==> src/rtl/pipeline_ctrl_pkg.sv <==
// Shared types and constants for the pipeline stall/freeze controller.
package pipeline_ctrl_pkg;

  localparam int unsigned REG_IDX_W  = 5;
  localparam logic [REG_IDX_W-1:0] REG_ZERO = '0;
  localparam int unsigned WAIT_CNT_W = 4;

  typedef enum logic [1:0] {
    IDLE,
    ACCESS,
    DONE
  } sram_state_t;

  // A source depends on a producer only if the producer writes back to that nonzero register.
  function automatic logic reg_match(input logic [REG_IDX_W-1:0] src,
                                     input logic [REG_IDX_W-1:0] dest,
                                     input logic                 wb_en);
    return wb_en && (src != REG_ZERO) && (src == dest);
  endfunction

endpackage

==> src/rtl/raw_hazard_detect.sv <==
// Combinational RAW hazard comparators for the ID stage.
// PIPE_FORWARD_EN selects the load-use-only variant used alongside a forwarding unit.
module raw_hazard_detect
  import pipeline_ctrl_pkg::*;
(
  input  logic [REG_IDX_W-1:0] id_src1,
  input  logic [REG_IDX_W-1:0] id_src2,
  input  logic                 id_uses_src2,
  input  logic [REG_IDX_W-1:0] exe_dest,
  input  logic                 exe_wb_en,
  input  logic                 exe_mem_r_en,
  input  logic [REG_IDX_W-1:0] mem_dest,
  input  logic                 mem_wb_en,
  output logic                 haz_raw
);

  logic src1_haz;
  logic src2_haz;

`ifdef PIPE_FORWARD_EN
  logic unused_mem;
  assign unused_mem = ^{mem_dest, mem_wb_en};

  // Forwarding covers everything except a load result needed in the very next cycle.
  always_comb begin
    src1_haz = reg_match(id_src1, exe_dest, exe_wb_en & exe_mem_r_en);
    src2_haz = id_uses_src2 & reg_match(id_src2, exe_dest, exe_wb_en & exe_mem_r_en);
  end
`else
  logic unused_ld;
  assign unused_ld = exe_mem_r_en;

  always_comb begin
    src1_haz = reg_match(id_src1, exe_dest, exe_wb_en) |
               reg_match(id_src1, mem_dest, mem_wb_en);
    src2_haz = id_uses_src2 & (reg_match(id_src2, exe_dest, exe_wb_en) |
                               reg_match(id_src2, mem_dest, mem_wb_en));
  end
`endif

  assign haz_raw = src1_haz | src2_haz;

endmodule

==> src/rtl/pipeline_stall_ctrl.sv <==
// Central stall/freeze controller: RAW hazard stalls, multi-cycle SRAM sequencing, statistics.
// Optional PIPE_FORWARD_EN restricts hazard stalls to load-use.
module pipeline_stall_ctrl
  import pipeline_ctrl_pkg::*;
#(
  parameter int unsigned SRAM_WAIT_CYCLES = 5,
  parameter int unsigned CNT_W            = 32
) (
  input  logic                 clk,
  input  logic                 rst,
  input  logic [REG_IDX_W-1:0] id_src1,
  input  logic [REG_IDX_W-1:0] id_src2,
  input  logic                 id_uses_src2,
  input  logic [REG_IDX_W-1:0] exe_dest,
  input  logic                 exe_wb_en,
  input  logic                 exe_mem_r_en,
  input  logic [REG_IDX_W-1:0] mem_dest,
  input  logic                 mem_wb_en,
  input  logic                 mem_r_en,
  input  logic                 mem_w_en,
  output logic                 hold_if_id,
  output logic                 bubble_id_exe,
  output logic                 freeze_all,
  output logic                 sram_we,
  output logic                 sram_oe,
  output logic                 mem_ready,
  output logic [CNT_W-1:0]     stall_cnt,
  output logic [CNT_W-1:0]     freeze_cnt
);

  localparam logic [WAIT_CNT_W-1:0] WAIT_LOAD = WAIT_CNT_W'(SRAM_WAIT_CYCLES - 1);

  sram_state_t           state_q, state_d;
  logic [WAIT_CNT_W-1:0] wait_q, wait_d;
  logic [CNT_W-1:0]      stall_cnt_q, stall_cnt_d;
  logic [CNT_W-1:0]      freeze_cnt_q, freeze_cnt_d;

  logic haz_raw;
  logic mem_req;
  logic freeze_raw, ready_raw, we_raw, oe_raw;

  raw_hazard_detect u_haz (
    .id_src1      (id_src1),
    .id_src2      (id_src2),
    .id_uses_src2 (id_uses_src2),
    .exe_dest     (exe_dest),
    .exe_wb_en    (exe_wb_en),
    .exe_mem_r_en (exe_mem_r_en),
    .mem_dest     (mem_dest),
    .mem_wb_en    (mem_wb_en),
    .haz_raw      (haz_raw)
  );

  assign mem_req = mem_r_en | mem_w_en;

  always_comb begin
    state_d    = state_q;
    wait_d     = wait_q;
    freeze_raw = 1'b0;
    ready_raw  = 1'b0;
    we_raw     = 1'b0;
    oe_raw     = 1'b0;
    unique case (state_q)
      IDLE: begin
        if (mem_req) begin
          freeze_raw = 1'b1;
          we_raw     = mem_w_en;
          oe_raw     = mem_r_en;
          wait_d     = WAIT_LOAD;
          state_d    = (SRAM_WAIT_CYCLES == 1) ? DONE : ACCESS;
        end
      end
      ACCESS: begin
        freeze_raw = 1'b1;
        we_raw     = mem_w_en;
        oe_raw     = mem_r_en;
        wait_d     = wait_q - WAIT_CNT_W'(1);
        if (wait_q <= WAIT_CNT_W'(1)) begin
          wait_d  = '0;
          state_d = DONE;
        end
      end
      DONE: begin
        // Pipeline advances this cycle; a still-visible request belongs to the finished access.
        ready_raw = 1'b1;
        oe_raw    = mem_r_en;
        state_d   = IDLE;
      end
      default: state_d = IDLE;
    endcase
  end

  assign freeze_all    = freeze_raw & ~rst;
  assign mem_ready     = ready_raw & ~rst;
  assign sram_we       = we_raw & ~rst;
  assign sram_oe       = oe_raw & ~rst;
  assign hold_if_id    = haz_raw & ~freeze_raw & ~rst;
  assign bubble_id_exe = hold_if_id;
  assign stall_cnt     = rst ? '0 : stall_cnt_q;
  assign freeze_cnt    = rst ? '0 : freeze_cnt_q;

  always_comb begin
    stall_cnt_d  = stall_cnt_q;
    freeze_cnt_d = freeze_cnt_q;
    if (hold_if_id && (stall_cnt_q != '1))
      stall_cnt_d = stall_cnt_q + CNT_W'(1);
    if (freeze_all && (freeze_cnt_q != '1))
      freeze_cnt_d = freeze_cnt_q + CNT_W'(1);
  end

  always_ff @(posedge clk) begin
    if (rst) begin
      state_q      <= IDLE;
      wait_q       <= '0;
      stall_cnt_q  <= '0;
      freeze_cnt_q <= '0;
    end else begin
      state_q      <= state_d;
      wait_q       <= wait_d;
      stall_cnt_q  <= stall_cnt_d;
      freeze_cnt_q <= freeze_cnt_d;
    end
  end

endmodule

==> config.mk <==
export PLATFORM = asap7
export DESIGN_NAME = pipeline_stall_ctrl
export DESIGN_NICKNAME = d
export VERILOG_FILES = /design/src/rtl/pipeline_ctrl_pkg.sv /design/src/rtl/raw_hazard_detect.sv /design/src/rtl/pipeline_stall_ctrl.sv
export SDC_FILE = /design/constraint.sdc
export NUM_CORES = 1
export LEC_CHECK = 0
export BUFFER_PORTS_ARGS = -buffer_cell BUFx2_ASAP7_75t_R
export CORE_MARGIN = 1
export CORE_UTILIZATION = 35
export CORNER = BC
export DETAILED_ROUTE_END_ITERATION = 8
export MAX_ROUTING_LAYER = M5
export SKIP_LAST_GASP = 1
export SYNTH_ARGS = -nofsm -noshare
export SYNTH_HDL_FRONTEND = slang
export SYNTH_SLANG_ARGS = --single-unit
==> constraint.sdc <==
# times in ps, capacitances in fF
create_clock -name clk -period 550 [get_ports clk]
set_input_delay 165 -clock clk [delete_from_list [all_inputs] [get_ports clk]]
set_output_delay 165 -clock clk [all_outputs]
set_load 0.5 [all_outputs]
* Word level (Yosys, flattened, before mapping) *
Index checks and enable logic that the tools add are counted.

word-level totals
  word-level logic and storage cells = 63
  output and inout port bits = 70
  bits in registers = 70

cells by class
  equal/unequal tests = 10
  magnitude comparators = 1
  muxes and demuxes = 15
  bitwise operators = 13
  reduce and logical (&&, ||, !) cells = 17
  $add $sub $neg = 3

operator list
  cell                     count
  $add A32 B1 Y32 const B  2
  $mux W32                 2
  $ne A32 B32 Y1 const B   2
  $eq A5 B5 Y1             4
  $logic_and A1 B1 Y1      10
  $reduce_bool A5 Y1       2
  $mux W4                  2
  $pmux W4 S2              1
  $and A1 B1 Y1            7
  $pmux W1 S2              3
  $le A4 B1 Y1 const B     1
  $mux W1                  4
  $mux W2                  2
  $ne A2 B2 Y1 const B     2
  $or A1 B1 Y1             4
  $pmux W2 S2              1
  $reduce_and A2 Y1        2
  $sub A4 B1 Y4 const B    1
  $eq A2 B1 Y1 const B     1
  $eq A2 B2 Y1 const B     1
  $logic_not A2 Y1         1
  $not A1 Y1               2
  $reduce_bool A2 Y1       1
  $reduce_or A2 Y1         1

* Logic depth before layout (Yosys ltp) *
Gate-level depths: netlist of run 1.

  word-level depth = 9
  gate-level depth with buffers = 9
  depth with buffers taken out = 8

* Cells and area by module *
A second synthesis of run 1 with hierarchy kept.

second synthesis, totals
  cell total of the unflattened synthesis = 478
  area, all modules = 61.163 sq um

modules (own cells, without submodules)
  module               cells each  area an instance (sq um)  instances
  pipeline_stall_ctrl  447         56.702                    1
  raw_hazard_detect    31          4.461                     1

* Worst setup path after synthesis of run 1 *
Ideal clock, no wire load.

  path kind = input to output
  from = input mem_dest[2]
  to = output hold_if_id
  buffers on the path = 2
  stages on the path = 8
  slack = 57.3 ps
  arrival time = 327.7 ps
  data required time = 385.0 ps
  cells stage by stage = INVx1 AO222x2 OR5x1 AO21x1 AND2x2 INVx1 BUFx2 BUFx2

on the way
  longest elaborated chain between the ends = 7
  elaborated cells on any way between the ends = 10
  those cells by class = eq/ne: 2; bitwise: 6; reduce/logical: 2

ends and longest elaborated chain
  element                       RTL line                   RTL
  start, declared               pipeline_stall_ctrl.sv:17  input logic [REG_IDX_W-1:0] mem_dest,
  $eq A5 B5 Y1                  pipeline_ctrl_pkg.sv:18    return wb_en && (src != REG_ZERO) && (src == dest);
  $logic_and A1 B1 Y1           pipeline_ctrl_pkg.sv:18
  $or A1 B1 Y1                  raw_hazard_detect.sv:36    src2_haz = id_uses_src2 & (reg_match(id_src2, exe_dest, exe_wb_en) |
  $and A1 B1 Y1                 raw_hazard_detect.sv:36
  $or A1 B1 Y1 *                raw_hazard_detect.sv:41    assign haz_raw = src1_haz | src2_haz;
  $and A1 B1 Y1 * (2 in a row)  pipeline_stall_ctrl.sv:97  assign hold_if_id = haz_raw & ~freeze_raw & ~rst;
  end, declared                 pipeline_stall_ctrl.sv:21  output logic hold_if_id,

Mark *: on every way between the ends. The rest lies on a longest branch, timed or not.

* Final worst setup path of run 1 *
  from = input id_src1[0]
  to = output bubble_id_exe

on the way
  longest elaborated chain between the ends = 7
  elaborated cells on any way between the ends = 11
  those cells by class = eq/ne: 2; bitwise: 4; reduce/logical: 5

ends and longest elaborated chain
  element                           RTL line                   RTL
  start, declared                   pipeline_stall_ctrl.sv:11  input logic [REG_IDX_W-1:0] id_src1,
  $reduce_bool A5 Y1                pipeline_ctrl_pkg.sv:18
  $logic_and A1 B1 Y1 (2 in a row)  pipeline_ctrl_pkg.sv:18
  $or A1 B1 Y1 *                    raw_hazard_detect.sv:34    src1_haz = reg_match(id_src1, exe_dest, exe_wb_en) |
  $or A1 B1 Y1 *                    raw_hazard_detect.sv:41
  $and A1 B1 Y1 * (2 in a row)      pipeline_stall_ctrl.sv:97
  end, declared                     pipeline_stall_ctrl.sv:22  output logic bubble_id_exe,

Marks and branches as above.

==> results by group, run 1 <==
Timing
  • Layout Skew: 3.299 ps
  • Sum Neg Setup Slack: 0 ps
  • RSZ-0062 raised after global routing: no
  • Fmax: 2.034 GHz
  • Tmin final: 491.6 ps
  • Endpoints failing setup: 0
  • Tightest Pin Transition: 137.4 ps
  • Tcrit/Tclk final: 0.8938
  • Max_slew headroom: 0.5706
  • Final hold viol count: 0
  • Fin. max-slew vios: 0

Power and ir drop
  • Int Pwr: 277.2 uW
  • Power density cells: 5450 nW/um^2
  • Sequential Power Share: 0.541
  • Logic pwr share: 0.127
  • VDD IR max: 0.001300 V
  • Tot Pwr: 379.7 uW
  • Net Sw Power: 102.5 uW
  • Clk pwr share: 0.333
  • Leakage: 42.60 nW
  • Switching part of the total: 0.2698

Critical path
  • Critical path required time: 385 ps
  • Worst Setup Start Kind: input pin
  • WP data arrival: 327 ps
  • Crit Path Max Fanout: 7
  • CP Class: in2out
  • Crit path capture type: output pin

Logic synthesis
  • Synth Area per Inst: 0.1239 sq um
  • Complex-gate fraction of the synthesized area: 0.1718
  • Fraction of registers with async set/reset: 0
  • Largest family of logic cells by synthesized area: simple AND/OR/NAND/NOR gates
  • Synthesis Warnings: 1
  • Post-synthesis xor/xnor area fraction: 0.06672
  • Adder-cell area share of the yosys netlist: 0
  • Syn nets: 513
  • Synthesized cell area: 60.10 sq um
  • Syn Inst Count: 485
  • Top cell type's share of synthesized area: 0.3396
  • Synth top area cells: DFFHQNx1 34%, NOR2x1 12%, AO21x1 6.3%
  • Yosys top cell by area: DFFHQNx1
  • Simple-gate area share of the yosys netlist: 0.3658
  • Unique masters post-synth: 28
  • Main synth FF type: DFFHQNx1
  • Yosys reg bits: 70
  • Seq/Total Area, Yosys: 0.3396

CTS
  • Reg clk slew, reported paths: 18 ps
  • H-tree depth: 3
  • Resized cells post-CTS: 0
  • Hold-fix buffers at CTS: 0
  • CTS root buf: BUFx4
  • Clock buffer depth: 2
  • Clock Latency Late Sink: 47 ps
  • # clock sinks: 70
  • Postcts setup bufs: 0
  • CTS tree: done
  • CTS Buf Count: 9

Finish
  • Final nets: 597
  • Layout cell share with drive strength beyond 1: 0.3310
  • Fin area: 69.66 sq um
  • Synthesis-to-finish area growth: 15.91%
  • Layout Utilization: 0.4113
  • Filler cell count: 921
  • N_diodes: 0

GRT
  • Total Routing Usage GR: 0.08794
  • Vias in the first global route: 4493
  • Largest net degree at the start of global routing: 38
  • Total grt overflow: 0
  • First-pass GRT wire length: 2035 microns

Floorplanning
  • Die width: 15.10 microns
  • Core region area: 169.4 sq um
  • Site row count: 48
  • Initial Utilization: 0.3549
  • Die area: 228.1 sq um
  • Total I/O pin count: 98
  • Die height: 15.10 microns

Drt
  • Routed len/inst: 1.869 microns
  • Final ANT Viol Nets: 0
  • Routed vias: 4579
  • DRC Markers: 0
  • Total Wirelength: 1252 microns
  • DRT Pass-1 Iters: 4
  • Vias per cell: 6.834
  • First DRT Iteration DRCs: 77

Worst hold path
  • Hold crit path type: reg2reg

Status
  • Status: finished clean

Placement
  • DP Area: 68.15 sq um
  • # port buffers: 96
  • Final HPWL DP: 926.6 microns
  • Routability congestion estimate: 0.6025

Run
  • Maxcap violations: 0
## layout by cell type, fill, tap and decap left out, drive strengths merged, types with 3 or more instances in the layout
cell    netlist  final
NAND2        25     25
XOR2         12     12
NOR3          3      3
XNOR2        13     13
DFFHQN       70     70
OAI22         4      4
OR2          14     14
AND2          9      9
OR3          32     32
AOI21         5      5
INV          29     32
OR5          13     13
BUF          27    113
OA21         10     10
OA211        13     13
OR4          17     17
AND3         29     29
OAI21        15     15
NOR2         82     82
AO21         43     43
AND4         14     14
## routing by layer
metal  wire length [microns]  vias to the layer above  global-route usage
M2                       522                     2442              0.1486
M3                       595                      227              0.1330
M5                        35                        0             0.01785
M1                         -                     1861                   -
M4                        99                       49             0.02997
M7                         0                        -                   -
M6                         0                        0                   -
## sequential cells by signal, indices dropped and copies added, names as in the netlist
name and flops:
wait_q 4, state_q 2, freeze_cnt_q 32, stall_cnt_q 32
## metrics by stage
stage	hold WS, ps	std cells	setup WS, ps
CTS	41.38	670	57.58
floorplan	38.81	485	57.32
global route	42.42	670	53.43
detailed placement	41.15	654	57.86
global placement	40.86	654	59.06
finish	40.73	670	58.43
## kinds of logic after synthesis
| group | Yosys count |
|---|---|
| compound gates | 96 |
| flops | 70 |
| buf+inv | 56 |
| xor+xnor | 25 |
| simple gates | 238 |
## final timing paths
| check | start | to | slack (ps) | cells after the start |
|---|---|---|---|---|
| hold reg to reg | freeze_cnt_q[21] | freeze_cnt_q[21] | 41 | 1 |
| setup reg to reg | stall_cnt_q[0] | stall_cnt_q[13] | 150 | 6 |
| setup / recovery | id_src1[0] | bubble_id_exe | 58 | 8 |
| hold / removal | freeze_cnt_q[21] | freeze_cnt_q[21] | 41 | 1 |
## cell type report
cell class,count,area [sq um],share of cell area
inverter,29,1.268,0.01821
multi-input combinational,359,36.32,0.5213
sequential,70,20.41,0.2930
clock inverter,3,0.2187,0.003139
clock buffer,13,1.298,0.01863
tap,96,2.799,0.04018
timing repair buffer,100,7.348,0.1055
## synthesized netlist by cell type, types with 3 or more instances
master    number
AND2x2         7
AND3x1        29
AND4x1        14
AO21x1        43
AOI21x1        5
BUFx2         22
BUFx3          4
DFFHQNx1      70
INVx1         29
NAND2x1       25
NOR2x1        82
NOR3x1         3
OA211x2       13
OA21x2        10
OAI21x1       15
OAI22x1        4
OR2x2         14
OR3x1         32
OR4x1         17
OR5x1         13
XNOR2x2       13
XOR2x2        12
## critical path: stages
cell     delay, ps
BUFx2           13
INVx1           10
AO222x2         30
OR5x1           28
AO21x1          15
AND2x2          22
INVx1           21
BUFx2           18
## power groups by stage
stage | combinational (mW) | sequential (mW) | clock (mW)
2_1_floorplan | 0.0414 | 0.210 | 0
3_3_place_gp | 0.0478 | 0.212 | 0
3_5_place_dp | 0.0483 | 0.212 | 0
4_1_cts | 0.0484 | 0.205 | 0.129
5_1_grt | 0.0505 | 0.206 | 0.135
6_report | 0.0481 | 0.205 | 0.126
Power figures use the tool's default switching activity.
==> inputs of run 2 (changes only) <==
--- a/config.mk
+++ b/config.mk
@@ -11,6 +11,7 @@
 export CORNER = BC
 export DETAILED_ROUTE_END_ITERATION = 8
 export MAX_ROUTING_LAYER = M5
+export RECOVER_POWER = 25
 export SKIP_LAST_GASP = 1
 export SYNTH_ARGS = -nofsm -noshare
 export SYNTH_HDL_FRONTEND = slang
==> results by group, run 2 (synthesis gave the netlist of run 1 again) <==
Status
  • Status: finished clean

GRT
  • Global Route M2 Usage: 0.1486 (unchanged)
  • M3 GRT Util: 0.1330 (unchanged)
  • Vias in the first global route: 4493 (unchanged)
  • Total Routing Usage GR: 0.08794 (unchanged)
  • Grt M4 use: 0.02997 (unchanged)
  • First-pass GRT wire length: 2035 microns (unchanged)
  • Total grt overflow: 0 (unchanged)
  • Grt peak-use layer: M2
  • Largest net degree at the start of global routing: 38 (unchanged)

Floorplanning
  • Core region area: 169.4 sq um (unchanged)
  • Site row count: 48 (unchanged)
  • Die width: 15.10 microns (unchanged)
  • Die area: 228.1 sq um (unchanged)
  • Die height: 15.10 microns (unchanged)
  • Initial Utilization: 0.3549 (unchanged)
  • Total I/O pin count: 98 (unchanged)

Timing
  • Layout Skew: 3.299 ps (unchanged)
  • Fmax: 2.034 GHz (about the same)
  • Tightest Pin Transition: 157.4 ps (+19.97 ps)
  • Fin. max-slew vios: 0 (unchanged)
  • Sum Neg Setup Slack: 0 ps (unchanged)
  • Max_slew headroom: 0.5082 (-0.06241)
  • Tcrit/Tclk final: 0.8937 (about the same)
  • RSZ-0062 raised after global routing: no
  • Endpoints failing setup: 0 (unchanged)
  • Tmin final: 491.6 ps (-0.01570 ps)
  • Final hold viol count: 0 (unchanged)

Critical path
  • CP bufs+invs: 4 (unchanged)
  • Critical path required time: 385 ps (about the same)
  • Crit Path Max Fanout: 7 (unchanged)
  • CP peak stage delay: 30 ps (about the same)
  • Worst r2r src: stall_cnt_q[0]
  • CP delay by family, top: buffers and inverters
  • Crit-path cells: BUFx2 -> INVx1 -> AO222x2 -> OR5x1 -> AO21x1 -> AND2x2 -> INVx1 -> BUFx2
  • Worst Setup Start Kind: input pin
  • Slowest CP cell: AO222x2
  • CP startpoint: id_src1[0]
  • Crit path capture type: output pin
  • WP data arrival: 327 ps (about the same)
  • CP Class: in2out

CTS
  • Clock buffer depth: 2 (unchanged)
  • Clock Latency Late Sink: 47 ps (about the same)
  • # clock sinks: 70 (unchanged)
  • CTS Buf Count: 9 (unchanged)
  • Hold-fix buffers at CTS: 0 (unchanged)
  • CTS root buf: BUFx4
  • H-tree depth: 3 (unchanged)
  • CTS tree: done
  • Postcts setup bufs: 0 (unchanged)
  • Reg clk slew, reported paths: 18 ps (about the same)
  • Resized cells post-CTS: 0 (unchanged)

Finish
  • Layout cell share with drive strength beyond 1: 0.3310 (unchanged)
  • Fin area: 69.62 sq um (about the same)
  • Most common cell after layout, fill and taps aside: BUFx2
  • Synthesis-to-finish area growth: 15.84% (about the same)
  • Final nets: 597 (unchanged)
  • Top Registers: freeze_cnt_q x32, stall_cnt_q x32, wait_q x4
  • N_diodes: 0 (unchanged)
  • Most frequent cells in the layout: 101 x BUFx2, 82 x NOR2x1, 70 x DFFHQNx1, 43 x AO21x1, 32 x OR3x1

Power and ir drop
  • Clk pwr share: 0.333 (about the same)
  • Leakage: 42.53 nW (-0.15%)
  • Logic pwr share: 0.126 (about the same)
  • Sequential Power Share: 0.541 (about the same)
  • Net Sw Power: 102.5 uW (about the same)
  • Int Pwr: 277.1 uW (about the same)
  • Switching part of the total: 0.2699 (about the same)
  • Power density cells: 5452 nW/um^2 (about the same)
  • VDD IR max: 0.001300 V (about the same)

Placement
  • DP Area: 68.15 sq um (unchanged)
  • Routability congestion estimate: 0.6025 (unchanged)
  • # port buffers: 96 (unchanged)
  • Final HPWL DP: 926.6 microns (unchanged)

Drt
  • Vias per cell: 6.833 (about the same)
  • First DRT Iteration DRCs: 77 (unchanged)
  • Routed len/inst: 1.870 microns (about the same)
  • DRC Markers: 0 (unchanged)
  • DRT Pass-1 Iters: 4 (unchanged)
  • Final ANT Viol Nets: 0 (unchanged)
  • Routed vias: 4578 (-0.022%)
  • Total Wirelength: 1253 microns (about the same)

Worst hold path
  • Hold path startpoint: freeze_cnt_q[21]
  • Hold crit path type: reg2reg

Run
  • Maxcap violations: 0 (unchanged)
## run 2: cell types whose count changed in the layout (fill, tap and decap cells not counted)
cell and change:
BUFx2 +3, BUFx3 -3
## run 2: area by class of cell
type                       instances  area (sq um)
fill                             921         99.74
multi-input combinational        359         36.32
sequential                        70         20.41
timing repair buffer             100         7.305
tap                               96         2.799
clock buffer                      13         1.298
inverter                          29         1.268
clock inverter                     3        0.2187
## run 2: power by group through the flow
stage / logic (mW) / registers [mW] / clock network (mW)
after floorplan: 0.0414 / 0.210 / 0
after global placement: 0.0478 / 0.212 / 0
after detailed placement: 0.0483 / 0.212 / 0
after CTS: 0.0484 / 0.205 / 0.129
after global routing: 0.0503 / 0.206 / 0.135
final: 0.0480 / 0.205 / 0.126
## run 2: worst paths after layout
| path | end | slack, ps | cells after the start |
|---|---|---|---|
| setup / recovery | bubble_id_exe | 58 | 8 |
| hold / removal | freeze_cnt_q[21] | 41 | 1 |
| hold reg to reg | freeze_cnt_q[21] | 41 | 1 |
| setup reg to reg | stall_cnt_q[13] | 150 | 6 |
## run 2: metrics by stage
step                worst slack, ps  total power, mW  hold slack (ps)  instances    util
floorplan                     57.32           0.2509            38.81        485       -
detailed placement            57.86           0.2607            41.15        654  0.4024
global placement              59.06           0.2600            40.86        654  0.4024
CTS                           57.58           0.3825            41.38        670  0.4113
finish                        58.44           0.3796            40.74        670  0.4111
global route                  53.43           0.3904            42.42        670  0.4111
## run 2: metal layers
| metal | up-vias | routed length, microns |
|---|---|---|
| M7 | - | 0 |
| M6 | 0 | 0 |
| M5 | 0 | 35 |
| M4 | 49 | 99 |
| M3 | 227 | 594 |
| M2 | 2441 | 523 |
| M1 | 1861 | - |
## run 2: worst register-to-register path: cells and delay by family, from the launching register on
family,cells,stage delay [ps]
simple gates,5,298
flops,1,54
compound gates,1,39
==> inputs of run 3 (changes only) <==
==> constraint.sdc (replaced) <==
# times in ps, capacitances in fF
create_clock -name clk -period 575 [get_ports clk]
set_input_delay 172.5 -clock clk [delete_from_list [all_inputs] [get_ports clk]]
set_output_delay 172.5 -clock clk [all_outputs]
set_load 0.5 [all_outputs]
==> results by group, run 3 (synthesis gave the netlist of run 1 again) <==
Placement
  • # port buffers: 96 (unchanged)
  • DP Area: 68.15 sq um (unchanged)
  • Final HPWL DP: 909.8 microns (-1.8%)
  • Routability congestion estimate: 0.5885 (-2.3%)

CTS
  • CTS Buf Count: 9 (unchanged)
  • Clock Latency Late Sink: 48 ps (about the same)
  • Postcts setup bufs: 0 (unchanged)
  • Reg clk slew, reported paths: 17 ps (about the same)
  • Resized cells post-CTS: 0 (unchanged)
  • # clock sinks: 70 (unchanged)
  • H-tree depth: 3 (unchanged)
  • Hold-fix buffers at CTS: 0 (unchanged)
  • CTS tree: done
  • CTS root buf: BUFx4
  • Clock buffer depth: 2 (unchanged)

Critical path
  • Critical path depth in cells: 8 (unchanged)
  • Crit path to: bubble_id_exe
  • CP peak stage delay: 30 ps (about the same)
  • Slowest CP cell: AO222x2
  • WP data arrival: 335 ps (+8 ps)
  • Reg2reg path depth: 6 (unchanged)
  • Crit-path cells: BUFx2 -> INVx1 -> AO222x2 -> OR5x1 -> AO21x1 -> AND2x2 -> INVx1 -> BUFx2
  • CP delay by family, top: buffers and inverters
  • R2R Setup Slk: 182 ps (+32 ps)
  • Crit path capture type: output pin
  • CP Class: in2out
  • Worst Setup Start Kind: input pin
  • Crit Path Max Fanout: 7 (unchanged)
  • CP bufs+invs: 4 (unchanged)
  • Critical path required time: 403 ps (+18 ps)
  • Worst r2r dst: stall_cnt_q[17]
  • Worst r2r src: stall_cnt_q[0]
  • CP startpoint: id_src1[0]

Power and ir drop
  • VDD IR max: 0.001946 V (+50%)
  • Leakage: 43.56 nW (+2.4%)
  • Power density cells: 5931 nW/um^2 (+8.8%)

Worst hold path
  • Hold crit path type: reg2reg

Drt
  • M3 wire len: 578 microns (-2.7%)
  • Routed vias: 4531 (-1.0%)
  • Total Wirelength: 1234 microns (-1.5%)
  • Final ANT Viol Nets: 0 (unchanged)
  • DRC Markers: 0 (unchanged)
  • Routed len/inst: 1.845 microns (-1.4%)
  • DRT Pass-1 Iters: 3 (-1)
  • M4 WL post-DR: 96 microns (-3.0%)
  • Vias per cell: 6.773 (-0.88%)
  • DRT M2 WL: 521 microns (-0.38%)
  • First DRT Iteration DRCs: 72 (-6.5%)

Timing
  • Tmin final: 507.4 ps
  • Layout Skew: 3.176 ps (-0.1235 ps)
  • Max_slew headroom: 0.5081 (about the same)
  • Final hold viol count: 0 (unchanged)
  • Tcrit/Tclk final: 0.8824
  • Fin. max-slew vios: 0 (unchanged)
  • Endpoints failing setup: 0 (unchanged)
  • Fmax: 1.971 GHz
  • Sum Neg Setup Slack: 0 ps (unchanged)
  • RSZ-0062 raised after global routing: no
  • Tightest Pin Transition: 157.4 ps (+0.04103 ps)

GRT
  • Total Routing Usage GR: 0.08717 (-0.0007685)
  • Largest net degree at the start of global routing: 37 (-2.6%)
  • First-pass GRT wire length: 2024 microns (-0.54%)
  • Total grt overflow: 0 (unchanged)
  • Vias in the first global route: 4477 (-0.36%)

Finish
  • Filler cell count: 870 (-5.5%)
  • Layout cell share with drive strength beyond 1: 0.3298 (-0.001168)
  • Layout Utilization: 0.4162 (+0.005079)
  • Fin area: 70.48 sq um (+1.2%)
  • Multi-input logic area: 36.32 sq um (unchanged)
  • Final nets: 597 (unchanged)
  • Synthesis-to-finish area growth: 17.27%
  • Most common cell after layout, fill and taps aside: BUFx2
  • Most frequent cells in the layout: 99 x BUFx2, 82 x NOR2x1, 70 x DFFHQNx1, 43 x AO21x1, 32 x OR3x1
  • N_diodes: 0 (unchanged)
  • Top Registers: freeze_cnt_q x32, stall_cnt_q x32, wait_q x4
  • FF+latch area: 20.41 sq um (unchanged)

Floorplanning
  • Site row count: 48 (unchanged)
  • Initial Utilization: 0.3549 (unchanged)
  • Core region area: 169.4 sq um (unchanged)
  • Die area: 228.1 sq um (unchanged)
  • Die width: 15.10 microns (unchanged)
  • Total I/O pin count: 98 (unchanged)
  • Die height: 15.10 microns (unchanged)

Status
  • Status: finished clean

Run
  • Maxcap violations: 0 (unchanged)
run 3: cell count changes in the layout (fill, tap and decap cells not counted), sizes merged:
cell and change:
INV -3, BUF +2
run 3: per-layer routing:
layer,vias up,global-route usage,part of all wire
M7,-,-,0
M3,213,0.1307,0.47
M5,0,0.02092,0.031
M4,50,0.02616,0.078
M1,1860,-,-
M2,2408,0.1489,0.42
M6,0,-,0
run 3: power breakdown:
group          internal [mW]  leakage, nW  switching [mW]
Sequential             0.189         11.5         0.00686
Combinational         0.0229         29.9          0.0230
Clock                  0.109         2.10          0.0667
Total                  0.322         43.6          0.0965
run 3: final cells by class:
type / instances / area share
inverters: 29 / 0.01800
multi-input cells: 359 / 0.5153
well taps: 96 / 0.03972
clock buffers: 15 / 0.03351
flip-flops and latches: 70 / 0.2896
repair buffers: 100 / 0.1038
run 3: per-stage QoR:
stage / hold WS [ps] / power, mW / worst slack, ps / instances
after detailed placement: 40.94 / 0.2495 / 67.83 / 654
final: 40.83 / 0.4180 / 67.62 / 669
after global routing: 42.18 / 0.4291 / 60.81 / 669
after global placement: 40.81 / 0.2487 / 68.55 / 654
after floorplan: 38.81 / 0.2400 / 67.32 / 485
after CTS: 41.18 / 0.4217 / 67.42 / 669
run 3: worst min path at each step:
| stage | start | end | slack [ps] | depth (start not counted) |
|---|---|---|---|---|
| 3_5_place_dp | freeze_cnt_q[21] | freeze_cnt_q[21] | 41 | 1 |
| 3_3_place_gp | freeze_cnt_q[21] | freeze_cnt_q[21] | 41 | 1 |
| 5_1_grt | freeze_cnt_q[21] | freeze_cnt_q[21] | 42 | 1 |
| 4_1_cts | freeze_cnt_q[21] | freeze_cnt_q[21] | 41 | 1 |
| 2_1_floorplan | freeze_cnt_q[21] | freeze_cnt_q[21] | 39 | 1 |
| 6_report | freeze_cnt_q[21] | freeze_cnt_q[21] | 41 | 1 |
run 3: worst reg2reg max path, stage by stage (launching register included):
cell      delay, ps
DFFHQNx1         53
OR5x1            47
OR4x1            46
OR3x1            54
OR3x1            61
NAND2x1          86
OA211x2          39
